<file path="src/rtl/alu_pkg.sv">
// Shared definitions for the ALU execution controller: opcodes, legal range,
// FSM encoding, flag bit positions and small opcode-classification helpers.
package alu_pkg;

    localparam logic [5:0] OP_ADD = 6'b001001;
    localparam logic [5:0] OP_SUB = 6'b001010;
    localparam logic [5:0] OP_AND = 6'b001011;
    localparam logic [5:0] OP_OR  = 6'b001100;
    localparam logic [5:0] OP_XOR = 6'b001101;
    localparam logic [5:0] OP_MOV = 6'b001111;
    localparam logic [5:0] OP_NOT = 6'b010110;
    localparam logic [5:0] OP_CMP = 6'b010111;
    localparam logic [5:0] OP_INC = 6'b011001;
    localparam logic [5:0] OP_DEC = 6'b011010;

    localparam logic [5:0] OP_MIN = 6'b001001;
    localparam logic [5:0] OP_MAX = 6'b011010;

    localparam int REG_AW = 3;

    localparam int FLAG_Z = 3;
    localparam int FLAG_C = 2;
    localparam int FLAG_N = 1;
    localparam int FLAG_O = 0;

    typedef enum logic [2:0] {
        ST_IDLE   = 3'd0,
        ST_ISSUE  = 3'd1,
        ST_SETTLE = 3'd2,
        ST_WB     = 3'd3,
        ST_ERR    = 3'd4
    } state_t;

    function automatic logic op_is_legal(input logic [5:0] op);
        return (op >= OP_MIN) && (op <= OP_MAX);
    endfunction

    // Single-operand opcodes present a clean zero on operand B.
    function automatic logic op_zero_b(input logic [5:0] op);
        return (op == OP_MOV) || (op == OP_NOT) || (op == OP_INC) || (op == OP_DEC);
    endfunction

endpackage

</file>
<file path="src/rtl/alu_exec_ctrl_if.sv">
// Instruction channel and ALU channel of the execution controller.
// master = environment side (instruction source + ALU), slave = controller.
interface alu_exec_ctrl_if #(
    parameter int DATA_W = 16
);
    import alu_pkg::*;

    logic              instr_valid;
    logic              instr_ready;
    logic [5:0]        instr_opcode;
    logic [REG_AW-1:0] instr_rd;
    logic [REG_AW-1:0] instr_rs;
    logic [REG_AW-1:0] instr_rt;
    logic              instr_use_imm;
    logic [15:0]       instr_imm;

    logic [DATA_W-1:0] alu_a;
    logic [DATA_W-1:0] alu_b;
    logic [5:0]        alu_opcode;
    logic              alu_op;
    logic [DATA_W:0]   alu_result;
    logic              alu_zf;
    logic              alu_cf;
    logic              alu_nf;
    logic              alu_of;

    modport master (
        output instr_valid, instr_opcode, instr_rd, instr_rs, instr_rt,
               instr_use_imm, instr_imm,
        input  instr_ready,
        input  alu_a, alu_b, alu_opcode, alu_op,
        output alu_result, alu_zf, alu_cf, alu_nf, alu_of
    );

    modport slave (
        input  instr_valid, instr_opcode, instr_rd, instr_rs, instr_rt,
               instr_use_imm, instr_imm,
        output instr_ready,
        output alu_a, alu_b, alu_opcode, alu_op,
        input  alu_result, alu_zf, alu_cf, alu_nf, alu_of
    );

endinterface

</file>
<file path="src/rtl/alu_regfile.sv">
// Architectural register file: two combinational operand reads, a debug read,
// one synchronous write port and a synchronous active-low clear.
module alu_regfile
    import alu_pkg::*;
#(
    parameter int DATA_W = 16,
    parameter int NREGS  = 8
) (
    input  logic              clk,
    input  logic              rst,
    input  logic              we,
    input  logic [REG_AW-1:0] waddr,
    input  logic [DATA_W-1:0] wdata,
    input  logic [REG_AW-1:0] raddr_a,
    output logic [DATA_W-1:0] rdata_a,
    input  logic [REG_AW-1:0] raddr_b,
    output logic [DATA_W-1:0] rdata_b,
    input  logic [REG_AW-1:0] dbg_addr,
    output logic [DATA_W-1:0] dbg_data
);

    logic [DATA_W-1:0] regs_rd [NREGS];

    genvar gi;
    generate
        for (gi = 0; gi < NREGS; gi++) begin : g_reg
            logic [DATA_W-1:0] reg_q;
            logic [DATA_W-1:0] reg_d;

            always_comb begin
                reg_d = reg_q;
                if (we && (waddr == REG_AW'(gi))) begin
                    reg_d = wdata;
                end
            end

            always_ff @(posedge clk) begin
                if (!rst) begin
                    reg_q <= '0;
                end else begin
                    reg_q <= reg_d;
                end
            end

            assign regs_rd[gi] = reg_q;
        end
    endgenerate

    // Reads see the pre-write contents, so rd == rs/rt uses the old value.
    assign rdata_a  = regs_rd[raddr_a];
    assign rdata_b  = regs_rd[raddr_b];
    assign dbg_data = regs_rd[dbg_addr];

endmodule

</file>
<file path="src/rtl/alu_exec_ctrl.sv">
// Multi-cycle execution controller: accepts one instruction, drives the
// external ALU for two cycles, then writes the result and flags back.
module alu_exec_ctrl
    import alu_pkg::*;
#(
    parameter int DATA_W = 16,
    parameter int NREGS  = 8
) (
    input  logic              clk,
    input  logic              rst,
    alu_exec_ctrl_if.slave    bus,
    output logic [3:0]        flags,
    output logic              done,
    output logic              err,
    input  logic [REG_AW-1:0] dbg_addr,
    output logic [DATA_W-1:0] dbg_data
);

    state_t            state_q, state_d;
    logic [5:0]        op_q, op_d;
    logic [REG_AW-1:0] rd_q, rd_d;
    logic [REG_AW-1:0] rs_q, rs_d;
    logic [REG_AW-1:0] rt_q, rt_d;
    logic              use_imm_q, use_imm_d;
    logic [15:0]       imm_q, imm_d;
    logic [3:0]        flags_q, flags_d;

    logic [DATA_W-1:0] rdata_a;
    logic [DATA_W-1:0] rdata_b;
    logic              wb_we;
    logic              issuing;

    alu_regfile #(
        .DATA_W (DATA_W),
        .NREGS  (NREGS)
    ) u_regfile (
        .clk      (clk),
        .rst      (rst),
        .we       (wb_we),
        .waddr    (rd_q),
        .wdata    (bus.alu_result[DATA_W-1:0]),
        .raddr_a  (rs_q),
        .rdata_a  (rdata_a),
        .raddr_b  (rt_q),
        .rdata_b  (rdata_b),
        .dbg_addr (dbg_addr),
        .dbg_data (dbg_data)
    );

    always_ff @(posedge clk) begin
        if (!rst) begin
            state_q   <= ST_IDLE;
            op_q      <= '0;
            rd_q      <= '0;
            rs_q      <= '0;
            rt_q      <= '0;
            use_imm_q <= 1'b0;
            imm_q     <= '0;
            flags_q   <= '0;
        end else begin
            state_q   <= state_d;
            op_q      <= op_d;
            rd_q      <= rd_d;
            rs_q      <= rs_d;
            rt_q      <= rt_d;
            use_imm_q <= use_imm_d;
            imm_q     <= imm_d;
            flags_q   <= flags_d;
        end
    end

    always_comb begin
        state_d   = state_q;
        op_d      = op_q;
        rd_d      = rd_q;
        rs_d      = rs_q;
        rt_d      = rt_q;
        use_imm_d = use_imm_q;
        imm_d     = imm_q;
        flags_d   = flags_q;
        wb_we     = 1'b0;

        case (state_q)
            ST_IDLE: begin
                if (bus.instr_valid) begin
                    op_d      = bus.instr_opcode;
                    rd_d      = bus.instr_rd;
                    rs_d      = bus.instr_rs;
                    rt_d      = bus.instr_rt;
                    use_imm_d = bus.instr_use_imm;
                    imm_d     = bus.instr_imm;
                    state_d   = op_is_legal(bus.instr_opcode) ? ST_ISSUE : ST_ERR;
                end
            end
            ST_ISSUE:  state_d = ST_SETTLE;
            ST_SETTLE: state_d = ST_WB;
            ST_WB: begin
                wb_we   = (op_q != OP_CMP);
                flags_d = {bus.alu_zf, bus.alu_cf, bus.alu_nf, bus.alu_of};
                state_d = ST_IDLE;
            end
            ST_ERR:    state_d = ST_IDLE;
            default:   state_d = ST_IDLE;
        endcase
    end

    // ALU drive is zero whenever no operation is in flight.
    always_comb begin
        issuing         = (state_q == ST_ISSUE) || (state_q == ST_SETTLE);
        bus.instr_ready = (state_q == ST_IDLE);
        bus.alu_op      = issuing;
        bus.alu_opcode  = '0;
        bus.alu_a       = '0;
        bus.alu_b       = '0;
        if (issuing) begin
            bus.alu_opcode = op_q;
            bus.alu_a      = rdata_a;
            if (!op_zero_b(op_q)) begin
                bus.alu_b = use_imm_q ? DATA_W'(imm_q) : rdata_b;
            end
        end
    end

    assign flags = flags_q;
    assign done  = (state_q == ST_WB);
    assign err   = (state_q == ST_ERR);

endmodule

</file>
<file path="src/flat_wrapper.sv">
// flat-port wrapper written by rule: the top's interface ports become plain ports
module alu_exec_ctrl_flat import alu_pkg::*;
#(
    parameter int DATA_W = 16,
    parameter int NREGS  = 8
)
  (clk, rst, flags, done, err, dbg_addr, dbg_data, bus_instr_valid, bus_instr_opcode, bus_instr_rd, bus_instr_rs, bus_instr_rt, bus_instr_use_imm, bus_instr_imm, bus_instr_ready, bus_alu_a, bus_alu_b, bus_alu_opcode, bus_alu_op, bus_alu_result, bus_alu_zf, bus_alu_cf, bus_alu_nf, bus_alu_of);
  alu_exec_ctrl_if #(.DATA_W(DATA_W)) bus_i ();
  input  logic clk;
  input  logic rst;
  output logic [3:0] flags;
  output logic done;
  output logic err;
  input  logic [REG_AW-1:0] dbg_addr;
  output logic [DATA_W-1:0] dbg_data;
  input wire logic [$bits(bus_i.instr_valid)-1:0] bus_instr_valid;
  input wire logic [$bits(bus_i.instr_opcode)-1:0] bus_instr_opcode;
  input wire logic [$bits(bus_i.instr_rd)-1:0] bus_instr_rd;
  input wire logic [$bits(bus_i.instr_rs)-1:0] bus_instr_rs;
  input wire logic [$bits(bus_i.instr_rt)-1:0] bus_instr_rt;
  input wire logic [$bits(bus_i.instr_use_imm)-1:0] bus_instr_use_imm;
  input wire logic [$bits(bus_i.instr_imm)-1:0] bus_instr_imm;
  output wire logic [$bits(bus_i.instr_ready)-1:0] bus_instr_ready;
  output wire logic [$bits(bus_i.alu_a)-1:0] bus_alu_a;
  output wire logic [$bits(bus_i.alu_b)-1:0] bus_alu_b;
  output wire logic [$bits(bus_i.alu_opcode)-1:0] bus_alu_opcode;
  output wire logic [$bits(bus_i.alu_op)-1:0] bus_alu_op;
  input wire logic [$bits(bus_i.alu_result)-1:0] bus_alu_result;
  input wire logic [$bits(bus_i.alu_zf)-1:0] bus_alu_zf;
  input wire logic [$bits(bus_i.alu_cf)-1:0] bus_alu_cf;
  input wire logic [$bits(bus_i.alu_nf)-1:0] bus_alu_nf;
  input wire logic [$bits(bus_i.alu_of)-1:0] bus_alu_of;
  assign bus_i.instr_valid = bus_instr_valid;
  assign bus_i.instr_opcode = bus_instr_opcode;
  assign bus_i.instr_rd = bus_instr_rd;
  assign bus_i.instr_rs = bus_instr_rs;
  assign bus_i.instr_rt = bus_instr_rt;
  assign bus_i.instr_use_imm = bus_instr_use_imm;
  assign bus_i.instr_imm = bus_instr_imm;
  assign bus_instr_ready = bus_i.instr_ready;
  assign bus_alu_a = bus_i.alu_a;
  assign bus_alu_b = bus_i.alu_b;
  assign bus_alu_opcode = bus_i.alu_opcode;
  assign bus_alu_op = bus_i.alu_op;
  assign bus_i.alu_result = bus_alu_result;
  assign bus_i.alu_zf = bus_alu_zf;
  assign bus_i.alu_cf = bus_alu_cf;
  assign bus_i.alu_nf = bus_alu_nf;
  assign bus_i.alu_of = bus_alu_of;
  alu_exec_ctrl #(.DATA_W(DATA_W), .NREGS(NREGS)) u_core (.clk(clk), .rst(rst), .bus(bus_i), .flags(flags), .done(done), .err(err), .dbg_addr(dbg_addr), .dbg_data(dbg_data));
endmodule
</file>
<file path="config.mk">
export PLATFORM = asap7
export DESIGN_NAME = alu_exec_ctrl_flat
export DESIGN_NICKNAME = d
export VERILOG_FILES = /design/src/rtl/alu_pkg.sv /design/src/rtl/alu_exec_ctrl_if.sv /design/src/rtl/alu_regfile.sv /design/src/rtl/alu_exec_ctrl.sv /design/src/flat_wrapper.sv
export SDC_FILE = /design/constraint.sdc
export NUM_CORES = 1
export LEC_CHECK = 0
export BUFFER_PORTS_ARGS = -buffer_cell BUFx3_ASAP7_75t_R
export CAP_MARGIN = 10
export CORE_ASPECT_RATIO = 1.2
export CORE_MARGIN = 1
export CORE_UTILIZATION = 25
export CORNER = BC
export CTS_CLUSTER_SIZE = 12
export DETAILED_ROUTE_END_ITERATION = 6
export PLACE_DENSITY = 0.4
export SYNTH_ARGS = -nofsm -noshare
export SYNTH_HDL_FRONTEND = slang
export SYNTH_SLANG_ARGS = --single-unit
</file>
<file path="constraint.sdc">
# times in ps, capacitances in fF
create_clock -name clk -period 610 [get_ports clk]
set_input_delay 122 -clock clk [delete_from_list [all_inputs] [get_ports clk]]
set_output_delay 122 -clock clk [all_outputs]
set_load 3 [all_outputs]
</file>
[After elaboration in Yosys (flattened, before gate mapping)]
Cells that the tools add are included.
W data, S select, Z words.
Cells by class
  order comparisons: 5
  eq/ne operators: 17
  mux-type cells: 18
  bitwise operators: 3
  reductions and logical operators: 16
Operator list (count)
  $mux W16: 10
  $bmux W16 S3: 3
  $eq A6 B5 Y1 const B: 3
  $eq A3 B3 Y1 const B: 5
  $eq A3 B2 Y1 const B: 4
  $ge A4 B4 Y1 const B: 3
  $not A3 Y4: 3
  $logic_and A1 B1 Y1: 9
  $pmux W3 S3: 1
  $eq A3 B1 Y1 const B: 2
  $eq A6 B4 Y1 const B: 1
  $ge A6 B4 Y1 const B: 1
  $le A6 B5 Y1 const B: 1
  $logic_not A3 Y1: 2
  $mux W3: 2
  $mux W6: 1
  $ne A6 B5 Y1 const B: 1
  $logic_or A1 B1 Y1: 4
  $ne A2 B2 Y1 const B: 1
  $reduce_and A2 Y1: 1
  $mux W1: 1
Word-level totals
  flip-flop bits (word level): 167
  input bits: 59
  output and inout bits: 62
  logic and storage cells: 75

[Depth between registers and ports, before layout]
Gate-level depths: netlist (run 1).
  word-level depth: 7
  mapped depth: 8
  mapped depth without buffers: 5

[By module]
Synthesis (run 1) repeated with hierarchy kept, for this count alone.
Second synthesis, totals
  cells, all modules: 1267
  area total of the unflattened synthesis: 154.898 um2
By module, submodules not included
  alu_regfile: instances 1, cells each 1032, area an instance 125.417 um2, sequential area each 37.325 um2
  alu_exec_ctrl: instances 1, cells each 235, area an instance 29.481 um2, sequential area each 11.372 um2

[Worst setup path before layout (run 1)]
OpenSTA, ideal clock, no wires.
  path type: input port to output port
  start point: in dbg_addr[1]
  end point: out dbg_data[10]
  arrival time: 239.9 ps
  data required time: 488.0 ps
  path slack: 248.1 ps
  stages: 6
  buffers on the path: 2
  path through: BUFx2 > BUFx2 > NAND2x1 > OA211x2 > AO21x1 > OA21x2
Between the ends
  word-level cells in the longest chain between the ends: 4
RTL lines
  from (decl): RTL line flat_wrapper.sv:14  | input logic [REG_AW-1:0] dbg_addr;
  $not A3 Y4 (not written as such): RTL line alu_regfile.sv:52  | assign dbg_data = regs_rd[dbg_addr];
  $bmux W16 S3: RTL line alu_regfile.sv:52
  $mux W16 (not written as such) (2 in series): RTL line alu_regfile.sv:52
  to (decl): RTL line flat_wrapper.sv:15  | output logic [DATA_W-1:0] dbg_data;
No other way between the ends. The select of a mux whose other input is x is not followed.

[Final worst setup path (run 1)]
  start point: reg u_core.rs_q[1]
  end point: out bus_alu_a[10]
Between the ends
  word-level cells in the longest chain between the ends: 5
RTL lines
  from (decl): RTL line alu_exec_ctrl.sv:22  | logic [REG_AW-1:0] rs_q, rs_d;
  from (signal assigned): RTL line alu_exec_ctrl.sv:64  | rs_q <= rs_d;
  $not A3 Y4 (not written as such): RTL line alu_regfile.sv:50  | assign rdata_a = regs_rd[raddr_a];
  $bmux W16 S3: RTL line alu_regfile.sv:50
  $mux W16 (not written as such) (2 in series): RTL line alu_regfile.sv:50
  $mux W16: RTL line alu_exec_ctrl.sv:115  | if (issuing) begin
  to (decl): RTL line flat_wrapper.sv:24  | output wire logic [$bits(bus_i.alu_a)-1:0] bus_alu_a;
No other way between the ends. The select of a mux whose other input is x is not followed.

==> results of run 1 <==
[state kept, by name, indices dropped and copies added (netlist names)]
name                      flops
u_core.imm_q                 16
u_core.op_q                   6
u_core.flags                  4
u_core.rt_q                   3
u_core.state_q                3
u_core.use_imm_q              1
u_core.u_regfile.g.reg_q    128
u_core.rs_q                   3
u_core.rd_q                   3
[per-layer routing]
metal,GRT usage (%),vias to the layer above
M5,1.62,0
M2,20.0,7398
M4,3.22,60
M6,0,0
M1,-,4746
M7,0,-
M3,16.0,715
[power groups by stage]
stage	combinational (mW)	clock [mW]	sequential [mW]
after global placement	0.251	0	0.461
after CTS	0.253	0.516	0.449
after floorplan	0.199	0	0.447
after detailed placement	0.253	0	0.461
after global routing	0.264	0.531	0.450
final	0.253	0.508	0.449
[per-stage QoR]
stage / instances / area [um2]
floorplan: 1328 / 156
global placement: 1537 / 163
detailed placement: 1539 / 164
CTS: 1571 / 171
global route: 1571 / 171
finish: 1571 / 171
[worst max-delay path by stage]
stage                                            from            end  slack (ps)  depth (start not counted)
after floorplan                           dbg_addr[1]   dbg_data[10]         248                          6
after global placement                    dbg_addr[0]   dbg_data[11]         134                          7
after detailed placement                  dbg_addr[0]   dbg_data[11]         134                          7
after CTS                 u_core.rs_q[1]$_SDFFE_PN0P_   bus_alu_a[7]          89                          6
after global routing      u_core.rs_q[1]$_SDFFE_PN0P_  bus_alu_a[10]          75                          6
final                     u_core.rs_q[1]$_SDFFE_PN0P_  bus_alu_a[10]          87                          6
[area by class of cell]
cell class	count	area share, %
multi-input cells	903	53.2
flip-flops and latches	167	28.5
well taps	202	3.44
clock buffers	27	4.00
clock inverters	5	0.213
repair buffers	134	7.22
inverters	133	3.42
[logic make-up after synthesis]
family          count (synthesis)  share of synthesized area (%)
simple gates                  425                           24.2
flops                         167                           31.2
xor+xnor                        2                          0.206
compound gates                476                           34.0
buf+inv                       258                           10.3
[cell usage in the layout (no fill, tap or decap), types with 18 or more instances in the layout]
cell type,count
OR3x1,54
OA21x2,37
BUFx3,129
OR2x2,19
BUFx16f,18
OA211x2,355
NAND2x1,290
NOR2x1,25
AO21x1,75
DFFHQNx1,165
INVx1,131
AND3x1,20
[worst max-delay path, delay by kind of cell (launching register included)]
family | cells | cell delay, ps
AO/OA/AOI/OAI | 2 | 94
flip-flops | 1 | 35
AND/OR/NAND/NOR | 1 | 21
buffers and inverters | 3 | 167
==> impl_metrics.toml, run 1 <==
[power]
power.density_nw_per_um2 = 7070
vdd_drop_max_mv = 2.09
pwr-share-clk_pct = 42.0
share_seq_of_total_power_pct = 37.1
finalPower_mw = 1.21
power_frac_comb_pct = 20.9
p_switching_mw = 0.341
p_int_mw = 0.870
power.leakage_nw = 119
switching_fraction_of_total_power_pct = 28.1

[yosys]
postSynth.asyncResetShare_pct = 0
post_synth_instance_area_um2 = 156
number_of_nets_produced_by_synthesis = 1387
syn_inst = 1328
ys.flop_type = "DFFHQNx1"
ys.warnings.count = 1
avgSynthCellArea_um2 = 0.117
ys_top_cells_by_count = "OA211x2 (355), NAND2x1 (290), DFFHQNx1 (167), INVx1 (131), BUFx2 (97)"
netlist-cell-type-count = 27
synth_top_cell_area_share_pct = 31.2
synth_top_cells_by_area = "DFFHQNx1 (31%), OA211x2 (27%), NAND2x1 (16%)"
synth.largest_area_cell = "DFFHQNx1"
seq_area_frac_synth_pct = 31.2
synth.most_common_cell = "OA211x2"
register_bit_total_from_synthesis = 167

[floorplanning]
fp.coreArea_um2 = 620
floorplan.die.width_um = 24.8
initial_util_pct = 25.2
ios = 121
dieHeight_um = 29.4
placementRows = 101
dieArea_um2 = 728

[global_route]
gr-usage-all-layers_pct = 8.36
first_pass_grt_wire_length_um = 7160
number_of_global_route_vias_before_repair = 11000
overall_overflow_remaining_after_global_route = 0
grt_start_max_net_pins = 69

[timing]
whs_ps = 48.5
final-max-slew-violation-count = 0
final_critical_path_setup_slack_ps = 87.4
setup_violations = 0
setup_total_negative_slack_ps = 0
max_freq_mhz = 1910
final.min_clock_period_ps = 523
tightest_slew_ps = 239
relSlewSlack_pct = 25.4
finalHoldViolations = 0
grt_setup_unrepaired = "no"
skew_ps = 7.12
post-route-period-util_pct = 85.7

[setup_path]
r2r-start = "u_core.state_q[2]$_SDFFE_PN0P_"
r2r_slack_ps = 283
path_class = "reg -> out"
critPathLaunchType = "register"
critical_path.reg2reg.endpoint = "u_core.rt_q[0]$_SDFFE_PN0P_"
worst_setup_path_end_kind = "output pin"
r2r.worst_path.cells = 3
crit_path_cells = "BUFx3 -> INVx1 -> OA211x2 -> OR3x1 -> OA211x2 -> BUFx3"
cp.required_ps = 488
crit_path_max_fanout = 51
max_stage_delay_ps = 99
crit_path_top_delay_cell = "INVx1"
cp_data_arrival_time_ps = 401

[detailed_routing]
avgRoutedWirePerCell_um = 3.27
1st_iter_drt_viols = 281
topRoutingLayerUsed = "M5"
drtAntennaViolNets = 0
route.detailed.vias_per_inst = 8.22
m4RoutedLength_um = 425
wl_m3_um = 2380
postRouteWirelength_um = 5130
routed-via-count = 12900
detail_route.first_pass.iterations = 4
drc_errors = 0
route.layer.m2.wl_um = 2230

[clocking]
clkSlewWorstSetupHoldPaths_ps = 10
clk_root_buffer_cell = "BUFx8"
cts_inserted_buffers = 17
cts.sinks = 167
clk-insertion-delay-late_ps = 64
max-clock-path-buffers = 2
holdBufCountCts = 0
post_cts_resize_count = 0
h-tree-depth = 4
tritoncts = "built"
cts_post_setup_buffers_inserted = 0

[run]
cap_viol_max_count = 0

[status]
status = "complete, no violations"

[cells_and_area]
antenna_cells_inserted = 0
layout-area-overhead-vs-synth_pct = 9.76
layout.nets = 1415
multi_input_comb_area_um2 = 91.1
fillCellCount = 2855
drive_above_1_share_pct = 43.9
final_core_utilization_pct = 27.6
layout.area.seq_um2 = 48.7

[min_path]
min_delay_path_depth = 1
min_from = "u_core.state_q[0]$_SDFFE_PN0P_"
min-delay-path-class = "reg -> reg"
worstHoldEndpoint = "u_core.state_q[0]$_SDFFE_PN0P_"

[placement]
buffer_ports.inserted = 119
place.gp.congestion = 0.557
placement.setup.worst_slack_ps = 134
dp_hpwl_um = 3140
No activity file was read; power rests on OpenSTA's default activity.
==> run 2: changes to the inputs <==
--- a/config.mk
+++ b/config.mk
@@ -5,6 +5,7 @@
 export SDC_FILE = /design/constraint.sdc
 export NUM_CORES = 1
 export LEC_CHECK = 0
+export ABC_AREA = 1
 export BUFFER_PORTS_ARGS = -buffer_cell BUFx3_ASAP7_75t_R
 export CAP_MARGIN = 10
 export CORE_ASPECT_RATIO = 1.2
@@ -13,7 +14,7 @@
 export CORNER = BC
 export CTS_CLUSTER_SIZE = 12
 export DETAILED_ROUTE_END_ITERATION = 6
-export PLACE_DENSITY = 0.4
+export PLACE_DENSITY = 0.39
 export SYNTH_ARGS = -nofsm -noshare
 export SYNTH_HDL_FRONTEND = slang
 export SYNTH_SLANG_ARGS = --single-unit
==> run 2 against run 1 <==
Against the previous run:
- non-clock buffer count grew 16
- setup slack gained 39 ps
- total power grew 14%
- critical path type unchanged
==> impl_metrics.toml, run 2 <==
[power]
pwr-share-clk_pct = 40.7
power.leakage_nw = 130
switching_fraction_of_total_power_pct = 32.7
share_seq_of_total_power_pct = 32.1
p_int_mw = 0.925
finalPower_mw = 1.38
power_frac_comb_pct = 27.2
p_switching_mw = 0.450
vdd_drop_max_mv = 2.55
power.density_nw_per_um2 = 6590

[setup_path]
cp.required_ps = 488
crit_end = "bus_alu_b[14]"
r2r_slack_ps = 279
cp_data_arrival_time_ps = 362
path_class = "reg -> out"
critPathLaunchType = "register"
r2r.worst_path.cells = 6
r2r-start = "u_core.rd_q[1]$_SDFFE_PN0P_"
crit_path_max_fanout = 28
worst_setup_path_end_kind = "output pin"
timing_startpoint_of_the_critical_path = "u_core.rt_q[0]$_SDFFE_PN0P_"
critical_path.reg2reg.endpoint = "u_core.u_regfile.g_reg[3].reg_q[8]$_SDFFE_PN0P_"

[detailed_routing]
detail_route.first_pass.iterations = 4
route.detailed.vias_per_inst = 7.86
drc_errors = 0
drtAntennaViolNets = 0
avgRoutedWirePerCell_um = 3.44
postRouteWirelength_um = 6600
1st_iter_drt_viols = 206
routed-via-count = 15100

[cells_and_area]
layout.nets = 1682
largest_register_ff_count = 128
antenna_cells_inserted = 0
layout.area.seq_um2 = 48.7
mostFrequentLayoutCells = "AO21x1 (356), AOI21x1 (168), DFFHQNx1 (166), OAI21x1 (157), INVx1 (147)"
fin_cells = 1919
final_core_utilization_pct = 26.9
fillCellCount = 3616
reg_top3 = "u_core.u_regfile.g.reg_q x128, u_core.imm_q x16, u_core.op_q x6"
layout-area-overhead-vs-synth_pct = 7.01
final_common_cell = "AO21x1"
drive_above_1_share_pct = 19.1
top_register = "u_core.u_regfile.g.reg_q"
multi_input_comb_area_um2 = 123

[yosys]
number_of_nets_produced_by_synthesis = 1684
register_bit_total_from_synthesis = 167
yosys.area_share.simple_pct = 23.7
postSynth.asyncResetShare_pct = 0
synthXorXnorAreaFrac_pct = 0
post_synth_instance_area_um2 = 195
synth_top_cell_area_share_pct = 24.9
avgSynthCellArea_um2 = 0.120
ys_top_cells_by_count = "AO21x1 (356), AOI21x1 (168), DFFHQNx1 (167), OAI21x1 (157), INVx1 (150)"
netlist-cell-type-count = 30
synth_fa_ha_area_share_pct = 0
synth_compound_gate_area_share_pct = 39.4
seq_area_frac_synth_pct = 24.9
ys.flop_type = "DFFHQNx1"
synth_top_cells_by_area = "DFFHQNx1 (25%), AO21x1 (16%), NAND3x1 (11%)"
synth.largest_area_cell = "DFFHQNx1"
syn_inst = 1625
synth_comb_area_leader = "compound AO/OA/AOI/OAI gates"
ys.warnings.count = 1
synth.most_common_cell = "AO21x1"

[clocking]
cts_post_setup_buffers_inserted = 0
h-tree-depth = 4
clkSlewWorstSetupHoldPaths_ps = 10
cts.sinks = 167
max-clock-path-buffers = 2
holdBufCountCts = 0
clk_root_buffer_cell = "BUFx8"
clk-insertion-delay-late_ps = 65
cts_inserted_buffers = 17
post_cts_resize_count = 0
tritoncts = "built"

[timing]
final_critical_path_setup_slack_ps = 126
tightest_slew_ps = 254
max_freq_mhz = 2070
relSlewSlack_pct = 20.7
finalHoldViolations = 0
final.min_clock_period_ps = 484
setup_total_negative_slack_ps = 0
final-max-slew-violation-count = 0
skew_ps = 8.33
grt_setup_unrepaired = "no"
post-route-period-util_pct = 79.3
setup_violations = 0

[global_route]
grt_start_max_net_pins = 66
overall_overflow_remaining_after_global_route = 0
gr-usage-all-layers_pct = 8.78
first_pass_grt_wire_length_um = 9200
number_of_global_route_vias_before_repair = 13500

[floorplanning]
floorplan.die.width_um = 27.5
fp.coreArea_um2 = 776
dieHeight_um = 32.6
ios = 121
dieArea_um2 = 897
initial_util_pct = 25.2
placementRows = 113

[min_path]
min_from = "u_core.u_regfile.g_reg[3].reg_q[10]$_SDFFE_PN0P_"
min-delay-path-class = "reg -> reg"

[placement]
dp_hpwl_um = 3930
place.gp.congestion = 0.542
buffer_ports.inserted = 119
placedCellCount = 1887
placement.setup.worst_slack_ps = 157

[run]
cap_viol_max_count = 0

[status]
status = "complete, no violations"
==> run 2: logic make-up (layout without fill, tap and decap cells) <==
group,count (synthesis),count (layout)
compound gates,753,753
buf+inv,329,340
flops,167,167
simple gates,376,376
==> run 2: area by class of cell <==
type / count / share of cell area [%]
clock buffers: 30 / 3.75
clock inverters: 2 / 0.0698
inverters: 158 / 3.43
multi-input cells: 1129 / 59.0
flip-flops and latches: 167 / 23.3
well taps: 283 / 3.95
repair buffers: 150 / 6.48
==> run 2: metal layers <==
layer	up-vias	GRT usage (%)	wire length, um
M7	-	0	0
M1	5495	-	-
M3	707	18.4	3320
M6	0	0	0
M4	85	2.39	448
M5	0	1.87	154
M2	8787	19.9	2680
==> run 2: how the worst min path moves through the flow <==
| stage | depth (start not counted) | endpoint | slack, ps |
|---|---|---|---|
| 4_1_cts | 3 | u_core.u_regfile.g_reg[7].reg_q[3]$_SDFFE_PN0P_ | 50 |
| 5_1_grt | 1 | u_core.state_q[0]$_SDFFE_PN0P_ | 51 |
| 2_1_floorplan | 3 | u_core.u_regfile.g_reg[7].reg_q[11]$_SDFFE_PN0P_ | 48 |
| 6_report | 3 | u_core.u_regfile.g_reg[3].reg_q[10]$_SDFFE_PN0P_ | 50 |
| 3_5_place_dp | 3 | u_core.u_regfile.g_reg[7].reg_q[3]$_SDFFE_PN0P_ | 50 |
| 3_3_place_gp | 3 | u_core.u_regfile.g_reg[3].reg_q[10]$_SDFFE_PN0P_ | 49 |
==> run 2: critical path, cell delays in order, from the launching register on <==
cell      delay [ps]
DFFHQNx2          81
INVx1             58
BUFx6f            35
AO21x1            20
AO21x1            16
AND2x2            16
NOR2x1            19
NOR2x2            13
BUFx3             17
==> run 2: power by group through the flow <==
| stage | combinational, mW | clock (mW) | sequential [mW] |
|---|---|---|---|
| 2_1_floorplan | 0.308 | 0 | 0.449 |
| 3_3_place_gp | 0.375 | 0 | 0.454 |
| 3_5_place_dp | 0.375 | 0 | 0.454 |
| 4_1_cts | 0.376 | 0.568 | 0.442 |
| 5_1_grt | 0.389 | 0.581 | 0.442 |
| 6_report | 0.374 | 0.560 | 0.442 |
==> run 2: metrics by stage <==
| stage | hold WS, ps | cell area (um2) |
|---|---|---|
| 6_report | 50.2 | 209 |
| 5_1_grt | 51.2 | 209 |
| 4_1_cts | 50.4 | 209 |
| 3_5_place_dp | 49.9 | 201 |
| 3_3_place_gp | 49.3 | 201 |
| 2_1_floorplan | 47.9 | 195 |
==> run 3: changes to the inputs <==
--- a/config.mk
+++ b/config.mk
@@ -14,7 +14,7 @@
 export CORNER = BC
 export CTS_CLUSTER_SIZE = 12
 export DETAILED_ROUTE_END_ITERATION = 6
-export PLACE_DENSITY = 0.39
+export PLACE_DENSITY = 0.4
 export SYNTH_ARGS = -nofsm -noshare
 export SYNTH_HDL_FRONTEND = slang
 export SYNTH_SLANG_ARGS = --single-unit
==> constraint.sdc (replaced) <==
# times in ps, capacitances in fF
create_clock -name clk -period 411 [get_ports clk]
set_input_delay 82.2 -clock clk [delete_from_list [all_inputs] [get_ports clk]]
set_output_delay 82.2 -clock clk [all_outputs]
set_load 3 [all_outputs]
==> run 3 against run 2 <==
Against the previous run:
- setup slack lost 100 ps
- non-clock buffer count rose by 18
- register-to-register slack lost 150 ps
- clock power increased by 38%
- sequential share of layout area shrank 0.15 points
- critical path depth is 1 lower
- die area unchanged
- largest power group unchanged
- combinational power grew 50%
- global-route usage hardly changed
==> impl_metrics.toml, run 3 (synthesis results as in run 2) <==
[placement]
place.gp.congestion = 0.546
placement.setup.worst_slack_ps = 64.4
detailed_place.area_um2 = 202
dp_hpwl_um = 3990
buffer_ports.inserted = 119
placedCellCount = 1899

[setup_path]
cp.required_ps = 329
critPathLaunchType = "register"
crit_path_cells = "BUFx6f -> OA21x2 -> AO21x1 -> OAI21x1 -> NOR2x1 -> NOR2x2 -> BUFx3"
max_stage_delay_ps = 43
cp_data_arrival_time_ps = 302
r2r_slack_ps = 133
path_class = "reg -> out"
crit_path_top_delay_cell = "DFFHQNx2"
crit_path_max_fanout = 97
worst_setup_path_end_kind = "output pin"

[cells_and_area]
largest_register_ff_count = 128
layout-area-overhead-vs-synth_pct = 7.72
reg_top3 = "u_core.u_regfile.g.reg_q x128, u_core.imm_q x16, u_core.op_q x6"
final_common_cell = "AO21x1"
final_core_utilization_pct = 27.1
mostFrequentLayoutCells = "AO21x1 (356), AOI21x1 (168), DFFHQNx1 (166), OAI21x1 (157), BUFx3 (153)"
fin_cells = 1937
layout.nets = 1700
drive_above_1_share_pct = 19.9
final_design_area_no_fill_um2 = 210
antenna_cells_inserted = 0
top_register = "u_core.u_regfile.g.reg_q"

[global_route]
overall_overflow_remaining_after_global_route = 0
number_of_global_route_vias_before_repair = 13600
gr-usage-all-layers_pct = 8.77
use_m4_pct = 2.16
grt_max_usage_layer = "M2"
groute.layer.m3.usage_pct = 18.4
first_pass_grt_wire_length_um = 9260
groute.layer.m2.usage_pct = 19.9
grt_start_max_net_pins = 98

[timing]
finalHoldViolations = 0
setup_total_negative_slack_ps = 0
final.min_clock_period_ps = 385
tightest_slew_ps = 207
setup_violations = 0
relSlewSlack_pct = 35.4
grt_setup_unrepaired = "no"
final_critical_path_setup_slack_ps = 26.4
post-route-period-util_pct = 93.6
max_freq_mhz = 2600
final-max-slew-violation-count = 0
skew_ps = 6.56

[clocking]
clkSlewWorstSetupHoldPaths_ps = 11
h-tree-depth = 4
max-clock-path-buffers = 2
holdBufCountCts = 0
cts.sinks = 167
tritoncts = "built"
clk-insertion-delay-late_ps = 64
clk_root_buffer_cell = "BUFx8"
cts_inserted_buffers = 17

[detailed_routing]
drc_errors = 0
1st_iter_drt_viols = 256
postRouteWirelength_um = 6560
detail_route.first_pass.iterations = 4
route.detailed.vias_per_inst = 7.88
drtAntennaViolNets = 0
avgRoutedWirePerCell_um = 3.39
routed-via-count = 15300

[floorplanning]
ios = 121
placementRows = 113
dieHeight_um = 32.6
floorplan.die.width_um = 27.5
dieArea_um2 = 897
initial_util_pct = 25.2
fp.coreArea_um2 = 776

[power]
power.density_nw_per_um2 = 9450
vdd_drop_max_mv = 3.80
power.leakage_nw = 132

[min_path]
min-delay-path-class = "in -> reg"

[status]
status = "complete, no violations"

[run]
cap_viol_max_count = 0
-- run 3: changes by cell type in the layout (fill, tap and decap cells not counted), sizes merged --
cell	delta
BUF	+16
INV	+2
-- run 3: worst paths after layout --
check | to | depth (start not counted) | start
worst max-delay path | bus_alu_b[13] | 7 | u_core.rt_q[0]$_SDFFE_PN0P_
worst min-delay path | u_core.flags[3]$_SDFFE_PN0P_ | 2 | bus_alu_zf
worst max register to register | u_core.u_regfile.g_reg[4].reg_q[14]$_SDFFE_PN0P_ | 4 | u_core.rd_q[1]$_SDFFE_PN0P_
worst min register to register | u_core.u_regfile.g_reg[3].reg_q[4]$_SDFFE_PN0P_ | 3 | u_core.u_regfile.g_reg[3].reg_q[4]$_SDFFE_PN0P_
-- run 3: timing repair --
action	4_1_cts	5_1_grt
setup buffers	0	6
gates resized for setup	0	0
endpoints found under the setup margin	0	2
-- run 3: worst max-delay path: cells and delay by family (launching register included) --
family	cells	cell delay [ps]
compound gates	3	68
buf+inv	2	47
flops	1	43
simple gates	2	34
-- run 3: report_power, final --
part           switching [mW]  internal, mW  total (mW)
combinational           0.363         0.199       0.562
sequential             0.0169         0.635       0.652
clock                   0.289         0.483       0.772
total                   0.669          1.32        1.99
-- run 3: metal layers --
layer / up-vias / wire length (um)
M7: - / 0
M6: 0 / 0
M5: 0 / 167
M4: 92 / 442
M3: 790 / 3330
M2: 8847 / 2630
M1: 5531 / -
-- run 3: final cells by class --
cell class                      instances  area [um2]
Sequential cell                       167        48.7
Inverter                              158        7.14
Clock buffer                           28        7.00
Tap cell                              283        8.25
Timing Repair Buffer                  168        15.6
Clock inverter                          4       0.321
Multi-Input combinational cell       1129         123
Fill cell                            3610         566
-- run 3: per-stage QoR --
stage / hold WS [ps] / power [mW]
4_1_cts: 24.0 / 1.99
3_5_place_dp: 50.1 / 1.23
5_1_grt: 26.9 / 2.04
6_report: 32.0 / 1.99
2_1_floorplan: 47.9 / 1.12
3_3_place_gp: 49.7 / 1.23
